File: src/rtl/bus_capture_fifo_if.sv
// Signal bundle between the bus sequencer / consumer side and the capture FIFO.
// Handshake: a word is taken from BUS on a rising clk edge where load is high
// and the FIFO can accept it (not full, or popping in the same cycle); the head
// word on DOUT is consumed on a rising edge where pop is high and empty is low.
// Neither side waits on the other: rejected loads and pops only set sticky flags.
interface bus_capture_fifo_if #(
    parameter int WIDTH = 16,
    parameter int DEPTH = 4,
    parameter int CW    = $clog2(DEPTH) + 1
);
    logic [WIDTH-1:0] BUS;
    logic             load;
    logic             pop;
    logic             clear_err;
    logic [WIDTH-1:0] DOUT;
    logic             empty;
    logic             full;
    logic [CW-1:0]    count;
    logic             overflow;
    logic             underflow;

    // Sequencer/consumer side: drives the bus and strobes, observes FIFO state.
    modport master (
        output BUS, load, pop, clear_err,
        input  DOUT, empty, full, count, overflow, underflow
    );

    // FIFO side.
    modport slave (
        input  BUS, load, pop, clear_err,
        output DOUT, empty, full, count, overflow, underflow
    );
endinterface

File: src/rtl/bus_capture_fifo.sv
// Reader end of the shared tri-state data bus: samples BUS on load into a small
// show-ahead FIFO and hands words to a downstream consumer on pop.
module bus_capture_fifo #(
    parameter int WIDTH = 16,
    parameter int DEPTH = 4,
    parameter int CW    = $clog2(DEPTH) + 1
) (
    input logic               clk,
    input logic               reset,
    bus_capture_fifo_if.slave io
);
    localparam int AW = $clog2(DEPTH);

    logic [WIDTH-1:0] mem [DEPTH];
    logic [AW-1:0]    wr_ptr;
    logic [AW-1:0]    rd_ptr;
    logic [CW-1:0]    count_q;
    logic             overflow_q;
    logic             underflow_q;
    logic             is_empty;
    logic             is_full;
    logic             wr;
    logic             rd;

    // Status is decoded from the registered count so it never glitches on inputs.
    assign is_empty = (count_q == '0);
    assign is_full  = (count_q == CW'(DEPTH));

    // A pop frees a slot in the same cycle, so a full FIFO still accepts a load
    // when popping. A pop on an empty FIFO is never accepted, even with a load.
    assign wr = io.load && (!is_full || io.pop);
    assign rd = io.pop && !is_empty;

    // Storage is not reset; entries are only visible once count covers them.
    always_ff @(posedge clk) begin
        if (wr) begin
            mem[wr_ptr] <= io.BUS;
        end
    end

    // Pointers wrap naturally because DEPTH is a power of two.
    always_ff @(posedge clk or posedge reset) begin
        if (reset) begin
            wr_ptr <= '0;
            rd_ptr <= '0;
        end else begin
            if (wr) begin
                wr_ptr <= wr_ptr + AW'(1);
            end
            if (rd) begin
                rd_ptr <= rd_ptr + AW'(1);
            end
        end
    end

    // Occupancy tracks accepted writes minus accepted reads.
    always_ff @(posedge clk or posedge reset) begin
        if (reset) begin
            count_q <= '0;
        end else begin
            case ({wr, rd})
                2'b10:   count_q <= count_q + CW'(1);
                2'b01:   count_q <= count_q - CW'(1);
                default: count_q <= count_q;
            endcase
        end
    end

    // Sticky error flags; clear_err wins over a simultaneous set.
    always_ff @(posedge clk or posedge reset) begin
        if (reset) begin
            overflow_q  <= 1'b0;
            underflow_q <= 1'b0;
        end else if (io.clear_err) begin
            overflow_q  <= 1'b0;
            underflow_q <= 1'b0;
        end else begin
            if (io.load && is_full && !io.pop) begin
                overflow_q <= 1'b1;
            end
            if (io.pop && is_empty) begin
                underflow_q <= 1'b1;
            end
        end
    end

    assign io.DOUT      = is_empty ? '0 : mem[rd_ptr];
    assign io.empty     = is_empty;
    assign io.full      = is_full;
    assign io.count     = count_q;
    assign io.overflow  = overflow_q;
    assign io.underflow = underflow_q;
endmodule

File: src/flat_wrapper.sv
// flat-port wrapper written by rule: the top's interface ports become plain ports
module bus_capture_fifo_flat 
#(
    parameter int WIDTH = 16,
    parameter int DEPTH = 4,
    parameter int CW    = $clog2(DEPTH) + 1
)
  (clk, reset, io_BUS, io_load, io_pop, io_clear_err, io_DOUT, io_empty, io_full, io_count, io_overflow, io_underflow);
  bus_capture_fifo_if #(.WIDTH(WIDTH), .DEPTH(DEPTH), .CW(CW)) io_i ();
  input logic clk;
  input logic reset;
  input wire logic [$bits(io_i.BUS)-1:0] io_BUS;
  input wire logic [$bits(io_i.load)-1:0] io_load;
  input wire logic [$bits(io_i.pop)-1:0] io_pop;
  input wire logic [$bits(io_i.clear_err)-1:0] io_clear_err;
  output wire logic [$bits(io_i.DOUT)-1:0] io_DOUT;
  output wire logic [$bits(io_i.empty)-1:0] io_empty;
  output wire logic [$bits(io_i.full)-1:0] io_full;
  output wire logic [$bits(io_i.count)-1:0] io_count;
  output wire logic [$bits(io_i.overflow)-1:0] io_overflow;
  output wire logic [$bits(io_i.underflow)-1:0] io_underflow;
  assign io_i.BUS = io_BUS;
  assign io_i.load = io_load;
  assign io_i.pop = io_pop;
  assign io_i.clear_err = io_clear_err;
  assign io_DOUT = io_i.DOUT;
  assign io_empty = io_i.empty;
  assign io_full = io_i.full;
  assign io_count = io_i.count;
  assign io_overflow = io_i.overflow;
  assign io_underflow = io_i.underflow;
  bus_capture_fifo #(.WIDTH(WIDTH), .DEPTH(DEPTH), .CW(CW)) u_core (.clk(clk), .reset(reset), .io(io_i));
endmodule
File: config.mk
export PLATFORM = ihp-sg13g2
export DESIGN_NAME = bus_capture_fifo_flat
export DESIGN_NICKNAME = d
export VERILOG_FILES = /design/src/rtl/bus_capture_fifo_if.sv /design/src/rtl/bus_capture_fifo.sv /design/src/flat_wrapper.sv
export SDC_FILE = /design/constraint.sdc
export NUM_CORES = 1
export LEC_CHECK = 0
export BUFFER_PORTS_ARGS = -buffer_cell sg13g2_buf_2
export CAP_MARGIN = 20
export CORE_MARGIN = 24
export CORE_UTILIZATION = 58
export DETAILED_ROUTE_END_ITERATION = 12
export PLACE_DENSITY = 0.82
export SYNTH_ARGS = -nofsm -noshare
export SYNTH_HDL_FRONTEND = slang
export SYNTH_SLANG_ARGS = --single-unit
File: constraint.sdc
create_clock -name clk -period 1.4 [get_ports clk]
set_input_delay 0.28 -clock clk [delete_from_list [all_inputs] [get_ports clk]]
set_output_delay 0.28 -clock clk [all_outputs]
set_load 0.01 [all_outputs]
---- After elaboration in Yosys (flattened, before gate mapping) ----
Memories as Yosys holds them, arrays and structs flattened.
Cells that the tools add are included.
operators by class
  $add $sub $neg .......................... 4
  eq/ne operators ......................... 3
  mux-type cells .......................... 8
  reduce and logical (&&, ||, !) cells .... 13
operators by type and width
  operator                                                               number
  16-bit two-way mux                                                     1
  1-bit two-way mux                                                      6
  3-bit case mux with 2 select lines                                     1
  2-bit nonzero test                                                     3
  1-bit logical AND                                                      5
  2-bit by 1-bit adder with 2-bit output, second input constant          2
  3-bit by 1-bit adder with 3-bit output, second input constant          1
  3-bit equality test, second input constant                             1
  1-bit zero test                                                        3
  3-bit zero test                                                        1
  3-bit by 1-bit subtractor with 3-bit output, second input constant     1
  2-bit by 1-bit equality test with 1-bit output, second input constant  1
  2-bit equality test, second input constant                             1
  1-bit logical OR                                                       1
word-level totals
  bits in registers ....................... 9
  memory bits (writable) .................. 64
  output and inout port bits .............. 23
  logic and storage cells ................. 34
  memories ................................ 1
memory list
  name        depth  bits a word  read ports  clocked after Yosys merged registers in  write ports  RTL line                text
  u_core.mem  4      16           1           0                                        1            bus_capture_fifo.sv:14  logic [WIDTH-1:0] mem [DEPTH];

---- Depth between registers and ports, before layout ----
Gate-level depths: netlist (run 1).
  depth in word-level cells ............... 6
  gate-level depth with buffers ........... 6
  depth with buffers taken out ............ 4

---- Least setup slack after synthesis (run 1) ----
No wires, ideal clock.
  path kind ............................... register to register
  start ................................... reg u_core.count_q[0], in the netlist u_core.io.count[0]
  end ..................................... mem u_core.mem[3][10]
  setup time .............................. 122 ps
  data arrival time ....................... 977 ps
  data required time ...................... 1278 ps
  setup slack ............................. 301 ps
  stages on the path, launching flop included .. 7
  path through ............................ dfrbpq_1 nand2b_2 or3_2 and4_2 buf_8 buf_16 mux2_1
on the way
  word-level cells in the longest chain between the ends .. 6
RTL lines
  what                                     RTL line                text
  start: declaration                       bus_capture_fifo.sv:17  logic [CW-1:0] count_q;
  start signal: assignment                 bus_capture_fifo.sv:62  2'b10: count_q <= count_q + CW'(1);
  start signal: assignment                 bus_capture_fifo.sv:63  2'b01: count_q <= count_q - CW'(1);
  start signal: assignment                 bus_capture_fifo.sv:64  default: count_q <= count_q;
  3-bit equality test                      bus_capture_fifo.sv:27  assign is_full = (count_q == CW'(DEPTH));
  1-bit zero test                          bus_capture_fifo.sv:31  assign wr = io.load && (!is_full || io.pop);
  1-bit logical OR                         bus_capture_fifo.sv:31
  1-bit logical AND                        bus_capture_fifo.sv:31
  1-bit two-way mux                        bus_capture_fifo.sv:36  if (wr) begin
  1-bit two-way mux (implied by the code)  bus_capture_fifo.sv:37  mem[wr_ptr] <= io.BUS;
  end: declaration                         bus_capture_fifo.sv:14
Every way passes these cells.

---- Worst setup path in the final report (run 1) ----
  start ................................... reg u_core.rd_ptr[0]
  end ..................................... out io_DOUT[14]
on the way
  word-level cells in the longest chain between the ends .. 2
RTL lines
  what                      RTL line                text
  start: declaration        bus_capture_fifo.sv:16  logic [AW-1:0] rd_ptr;
  start signal: assignment  bus_capture_fifo.sv:51  rd_ptr <= rd_ptr + AW'(1);
  memory read 4 x 16 bit    -
  16-bit two-way mux        bus_capture_fifo.sv:87  assign io.DOUT = is_empty ? '0 : mem[rd_ptr];
  end: declaration          flat_wrapper.sv:16      output wire logic [$bits(io_i.DOUT)-1:0] io_DOUT;
Every way passes these cells.

==> summary.txt, run 1 <==
Outcome
  • Status: finished, violations left
  • Violated checks: fanout limit

Logic synthesis
  • Compound-Gate Fraction of Synth Area: 1.58%
  • Distinct cells, synth: 27
  • Synth warn: 1
  • Mapped Area: 6300 um2
  • Syn Area/Cell: 27.5 um2
  • Largest family of logic cells by synthesized area: multiplexers
  • Xor/xnor share of the synthesized area: 1.15%
  • Post-synthesis mux area share: 28.3%
  • Synth Instances: 229
  • Sequential area share after synthesis: 56.8%
  • Register bit total from synthesis: 73
  • Simple-gate share of the synthesized area: 5.99%

Layout
  • Post-Layout Cell Count: 371
  • Fillers: 402
  • Most common cell after layout, fill and taps aside: dfrbpq_1
  • P&R area growth vs syn: 20.6%
  • Design Area, Final: 7600 um2
  • Final net count: 387
  • Share of cells above drive strength 1: 24.5%
  • Diode count: 0
  • Area of the multi-input gates: 2350 um2
  • Core Util, Final: 74.2%
  • Commonest cells after routing, fill and taps aside: 70 x dfrbpq_1, 64 x tiehi, 58 x mux2_1, 48 x buf_2, 21 x buf_8
  • Storage cell area: 3580 um2

Setup path
  • CP Launch Type: flop
  • Required time of the critical path: 1120 ps
  • Crit path buffers/inverters: 2
  • Setup CP Type: flop to primary output
  • Crit-path leading delay family: flip-flops
  • Critical path arrival: 1080 ps
  • FF-to-FF path depth: 6
  • Slowest cell on crit path: dfrbpq_2
  • CP Capture Type: primary output
  • Worst path depth: 4
  • Worst path cell trace: buf_8 > mux4_1 > nor2b_2 > buf_2
  • CP peak stage delay: 230 ps
  • CP max FO: 5

Placement
  • Dpl ws: 89.0 ps
  • Placed cell count: 339
  • Detailed Place HPWL: 7.24 mm
  • DP Area: 7000 um2
  • RePlAce Congestion: 0.490
  • PortBufs: 43

Die
  • IO Pins: 44
  • Row cnt: 26
  • Initial Util: 61.5%
  • Core ar.: 10,200 um2
  • Well Taps: 0
  • Die Y: 152 um
  • DIE WIDTH: 152 um
  • Die ar.: 23,200 um2

Global routing
  • Total track usage: 5.85%
  • Largest net degree at the start of global routing: 17
  • Initial antenna violation count: 0
  • GRT overflow: 0
  • First-pass GRT wire length: 15.0 mm
  • Vias in the first global route: 2,283

Routing
  • TritonRoute pass-1 iters: 4
  • Final wirelength: 9.68 mm
  • Initial drt markers: 78
  • Top Metal Used: Metal4
  • DR WL Metal3: 4.29 mm
  • Residual DRC count: 0
  • Drt via density: 5.54
  • Wire per inst: 26.1 um
  • Via count: 2,056
  • Metal4 routed WL: 122 um
  • Antenna Violating Nets Remaining: 0
  • Wl on Metal2: 5.27 mm

Clock tree
  • Max clock buf depth: 2
  • CTS tree: done
  • Root Buffer: buf_4
  • Htree depth: 4
  • CTS buffer count: 17
  • Worst-Skew Late Latency: 330 ps
  • Post-CTS Hold Buffers: 0
  • Clock-pin slew on the worst setup and hold paths: 30 ps
  • Clock sink total: 73

Power
  • IR drop worst, VDD: 15,700 uV
  • Total chip power: 9.07 mW
  • PwrDens: 1190 nW/um2
  • Leak: 226 nW

STA
  • Slew Viols, Final: 0
  • Tcrit/Tclk final: 97.1%
  • Maximum clock rate: 735 MHz
  • Clock Skews: 3.68 ps
  • TNS Setup: 0 ps
  • Setup WS post-layout: 40.3 ps
  • Final count of hold timing violations: 0
  • Max-slew headroom: 90.6%
  • RSZ-0062 raised after global routing: true
  • Tmin final: 1360 ps
  • Final Setup Violations: 0
  • Max-fanout violation count: 1
  • Worst-Margin Slew: 235 ps
  • Hold Slack: 68.7 ps

Hold path
  • Hold Path Class: input port to flop
  • WHS Path Cells: 2

Flow run
  • Max cap viols: 0
==> final timing paths <==
check / from / to / slack (ps)
setup reg to reg: u_core.io.count[0] / u_core.mem[0][11] / 120
hold / removal: io_clear_err / u_core.io.overflow / 70
max in group asynchronous: reset / u_core.io.count[1] / 950
min in group asynchronous: reset / u_core.rd_ptr[0] / 240
setup / recovery: u_core.rd_ptr[0] / io_DOUT[14] / 40
hold reg to reg: u_core.io.overflow / u_core.io.overflow / 290
==> synth_stat cells (all sizes together) <==
cell     n  share of area, %
o21ai    6              0.86
nor3     1              0.14
inv      4              0.35
xor2     1              0.23
nand3b   3              0.61
xnor2    4              0.92
a21oi    5              0.72
nand2    2              0.23
nor2b   17               2.4
nand4    2              0.35
or3      1              0.23
buf     17               5.7
nand2b   3              0.52
nor2     5              0.58
dfrbpq  73                57
and4     3              0.75
nand3    1              0.14
tiehi    1              0.12
mux4    16               9.7
mux2    64                19
==> layer usage <==
layer	up-vias	global-route usage [%]
Metal5	-	0
Metal4	0	0
Metal3	25	9.64
Metal2	912	14.3
Metal1	1119	-
==> cell type report <==
cell class              count  share of cell area, %
multi-input cells         134                   31.0
tie cells                  64                   6.12
repair buffers             72                   9.79
inverters                   4                  0.287
flip-flops and latches     73                   47.2
clock inverters             7                  0.502
clock buffers              17                   5.16
==> logic make-up (layout without fill, tap and decap cells) <==
kind of cell / after synthesis / count (layout)
other: 1 / 64
buffers and inverters: 21 / 100
flip-flops: 73 / 73
XOR/XNOR: 5 / 5
AO/OA/AOI/OAI: 11 / 11
AND/OR/NAND/NOR: 38 / 38
multiplexers: 80 / 80
==> where the power goes <==
part	switching, mW	total, mW	internal (mW)
logic	1.04	3.01	1.97
registers	0.395	4.64	4.24
clock network	0.544	1.42	0.875
total	1.98	9.07	7.09
==> registers in the layout (all words and copies together), names as in the netlist <==
register             count
u_core.rd_ptr            2
u_core.wr_ptr            2
u_core.mem              64
u_core.io.overflow       1
u_core.io.count          3
u_core.io.underflow      1
==> worst reg2reg max path, stage by stage, from the launching register on <==
cell and delay (ps):
dfrbpq_2 210, buf_1 80, nand2b_2 110, or3_2 200, nand4_1 100, buf_1 240
mux2_1 220
==> timing repair <==
action,in CTS,in global routing
setup buffers,2,6
pin swaps,1,1
endpoints found under the setup margin,17,17
gates resized for setup,7,11
Power figures use the tool's default switching activity.
==> inputs of run 2 (changes only) <==
Settings changed: CORE_UTILIZATION 58 to 31, PLACE_DENSITY 0.82 to not set.
==> run 2 against run 1 <==
Compared with the run above:
- the flow still finishes with violations (fanout limit)
- first-iteration DRC count decreased by 50%
- register-to-register slack is essentially flat
- via count fell by 0.24%
- cell count fell by 0.81%
- hold slack improved by 39 ps
- maximum frequency rose by 1.1%
- clock skew about the same
- global-route usage is 1.6 points lower
- clock-buffer cell count is the same
- critical path depth is 2 higher
- flip-flop and latch count is the same
- critical endpoint is now io_DOUT[5]
- largest power group unchanged
==> summary.txt, run 2 (synthesis results as in run 1) <==
Routing
  • Residual DRC count: 0 (unchanged)
  • Drt via density: 5.57 (+0.57%)
  • Antenna Violating Nets Remaining: 0 (unchanged)
  • Wire per inst: 29.3 um (+12%)
  • TritonRoute pass-1 iters: 4 (unchanged)
  • Final wirelength: 10.8 mm (+11%)
  • Via count: 2,051 (-0.24%)
  • Initial drt markers: 39 (-50%)

Placement
  • Detailed Place HPWL: 8.07 mm (+11%)
  • PortBufs: 43 (unchanged)
  • RePlAce Congestion: 0.499 (+1.8%)

Global routing
  • Vias in the first global route: 2,317 (+1.5%)
  • Total track usage: 4.21% (-1.6 points)
  • First-pass GRT wire length: 16.4 mm (+9.4%)
  • GRT overflow: 0 (unchanged)
  • Initial antenna violation count: 0 (unchanged)
  • Largest net degree at the start of global routing: 17 (unchanged)

Clock tree
  • Post-CTS Hold Buffers: 0 (unchanged)
  • Worst-Skew Late Latency: 290 ps (-40 ps)
  • Clock-pin slew on the worst setup and hold paths: 30 ps (about the same)
  • Clock sink total: 73 (unchanged)
  • Htree depth: 4 (unchanged)
  • CTS buffer count: 17 (unchanged)
  • Root Buffer: buf_8
  • Max clock buf depth: 2 (unchanged)
  • CTS tree: done

Setup path
  • CP Capture Type: primary output
  • Critical path arrival: 1060 ps (-20 ps)
  • Flop2flop setup slack: 120 ps (about the same)
  • Setup CP Type: flop to primary output
  • CP max FO: 8 (+3)
  • CP Launch Type: flop
  • Required time of the critical path: 1120 ps (about the same)

STA
  • Slew Viols, Final: 0 (unchanged)
  • Final count of hold timing violations: 0 (unchanged)
  • Clock Skews: 3.86 ps (+0.185 ps)
  • Tmin final: 1340 ps (-14.8 ps)
  • Max-slew headroom: 81.9% (-8.7 points)
  • RSZ-0062 raised after global routing: true
  • Max-fanout violation count: 1 (unchanged)
  • Hold Slack: 108 ps (+39.4 ps)
  • Tcrit/Tclk final: 96.1% (-1.1 points)
  • Worst-Margin Slew: 453 ps (+218 ps)
  • Maximum clock rate: 744 MHz (+1.1%)
  • Final Setup Violations: 0 (unchanged)

Layout
  • Diode count: 0 (unchanged)
  • Fillers: 1,205 (+200%)
  • P&R area growth vs syn: 25.9%
  • Top reg by flops: u_core.mem
  • Commonest cells after routing, fill and taps aside: 71 x dfrbpq_1, 64 x tiehi, 58 x mux2_1, 48 x buf_2
  • Final net count: 384 (-0.78%)
  • Most common cell after layout, fill and taps aside: dfrbpq_1
  • Max reg flops: 64 (unchanged)
  • Share of cells above drive strength 1: 24.5% (-0.072 points)

Flow run
  • Max cap viols: 0 (unchanged)

Power
  • Leak: 802 nW (+250%)
  • IR drop worst, VDD: 7950 uV (-49%)
  • PwrDens: 1270 nW/um2 (+6.7%)
  • Total chip power: 10.1 mW (+11%)

Die
  • IO Pins: 44 (unchanged)
  • DIE WIDTH: 191 um (+25%)
  • Die Y: 191 um (+25%)
  • Die ar.: 36,300 um2 (+57%)
  • Well Taps: 0 (unchanged)
  • Row cnt: 37 (+42%)
  • Initial Util: 31.7% (-30 points)
  • Core ar.: 19,900 um2 (+94%)

Hold path
  • Hold Path Class: input port to flop

Outcome
  • Violated checks: fanout limit
  • Status: finished, violations left
==> run 2: layout make-up <==
cell class                 count  area (um2)  share of cell area, %
sequential                    73        3580                   45.2
multi-input combinational    134        2340                   29.5
tie                           64         464                   5.86
inverter                       4        21.8                  0.275
clock inverter                 7        38.1                  0.481
timing repair buffer          69         731                   9.22
clock buffer                  17         749                   9.45
==> run 2: worst max-delay path: stages, from the launching register on <==
cell and delay, ps:
dfrbpq_1 170, buf_2 110, nor3_2 100, buf_2 110, buf_4 130, nor2b_1 50
buf_2 90
==> run 2: per-layer routing <==
layer	track usage, %	part of all wire (%)	wire length, um	up-vias
Metal1	-	-	-	1106
Metal2	9.81	52	5600	923
Metal3	7.27	47	5070	22
Metal4	0	1.1	118	0
Metal5	0	0	0	-
==> run 2: final timing paths <==
check                              startpoint                   to  depth (start not counted)
min reg2reg                u_core.io.overflow   u_core.io.overflow                          2
min in group asynchronous               reset  u_core.io.underflow                          2
max in group asynchronous               reset     u_core.rd_ptr[1]                          3
max                        u_core.io.count[0]           io_DOUT[5]                          6
max reg2reg                u_core.io.count[2]     u_core.mem[0][1]                          5
min                              io_clear_err   u_core.io.overflow                          2
==> run 2: timing repair <==
| action | 4_1_cts | 5_1_grt |
|---|---|---|
| setup buffers | 2 | 0 |
| gates resized for setup | 9 | 7 |
| setup endpoints to repair | 17 | 14 |
| cloned | 0 | 0 |
==> run 2: power by group <==
group	internal, mW	switching [mW]
clock network	1.72	0.722
registers	4.25	0.394
logic	1.93	1.09
==> run 2: stage by stage <==
| step | setup WS [ps] | TNS (ps) | cells | utilization, % | area [um2] |
|---|---|---|---|---|---|
| finish | 55.1 | 0 | 368 | 39.9 | 7930 |
| global route | -11.3 | -36.5 | 368 | 39.9 | 7930 |
| CTS | -0.575 | -0.575 | 368 | 39.7 | 7880 |
| detailed placement | 93.4 | 0 | 343 | 35.5 | 7050 |
| global placement | 116 | 0 | 343 | 35.5 | 7050 |
| floorplan | 301 | 0 | 292 | - | 6760 |
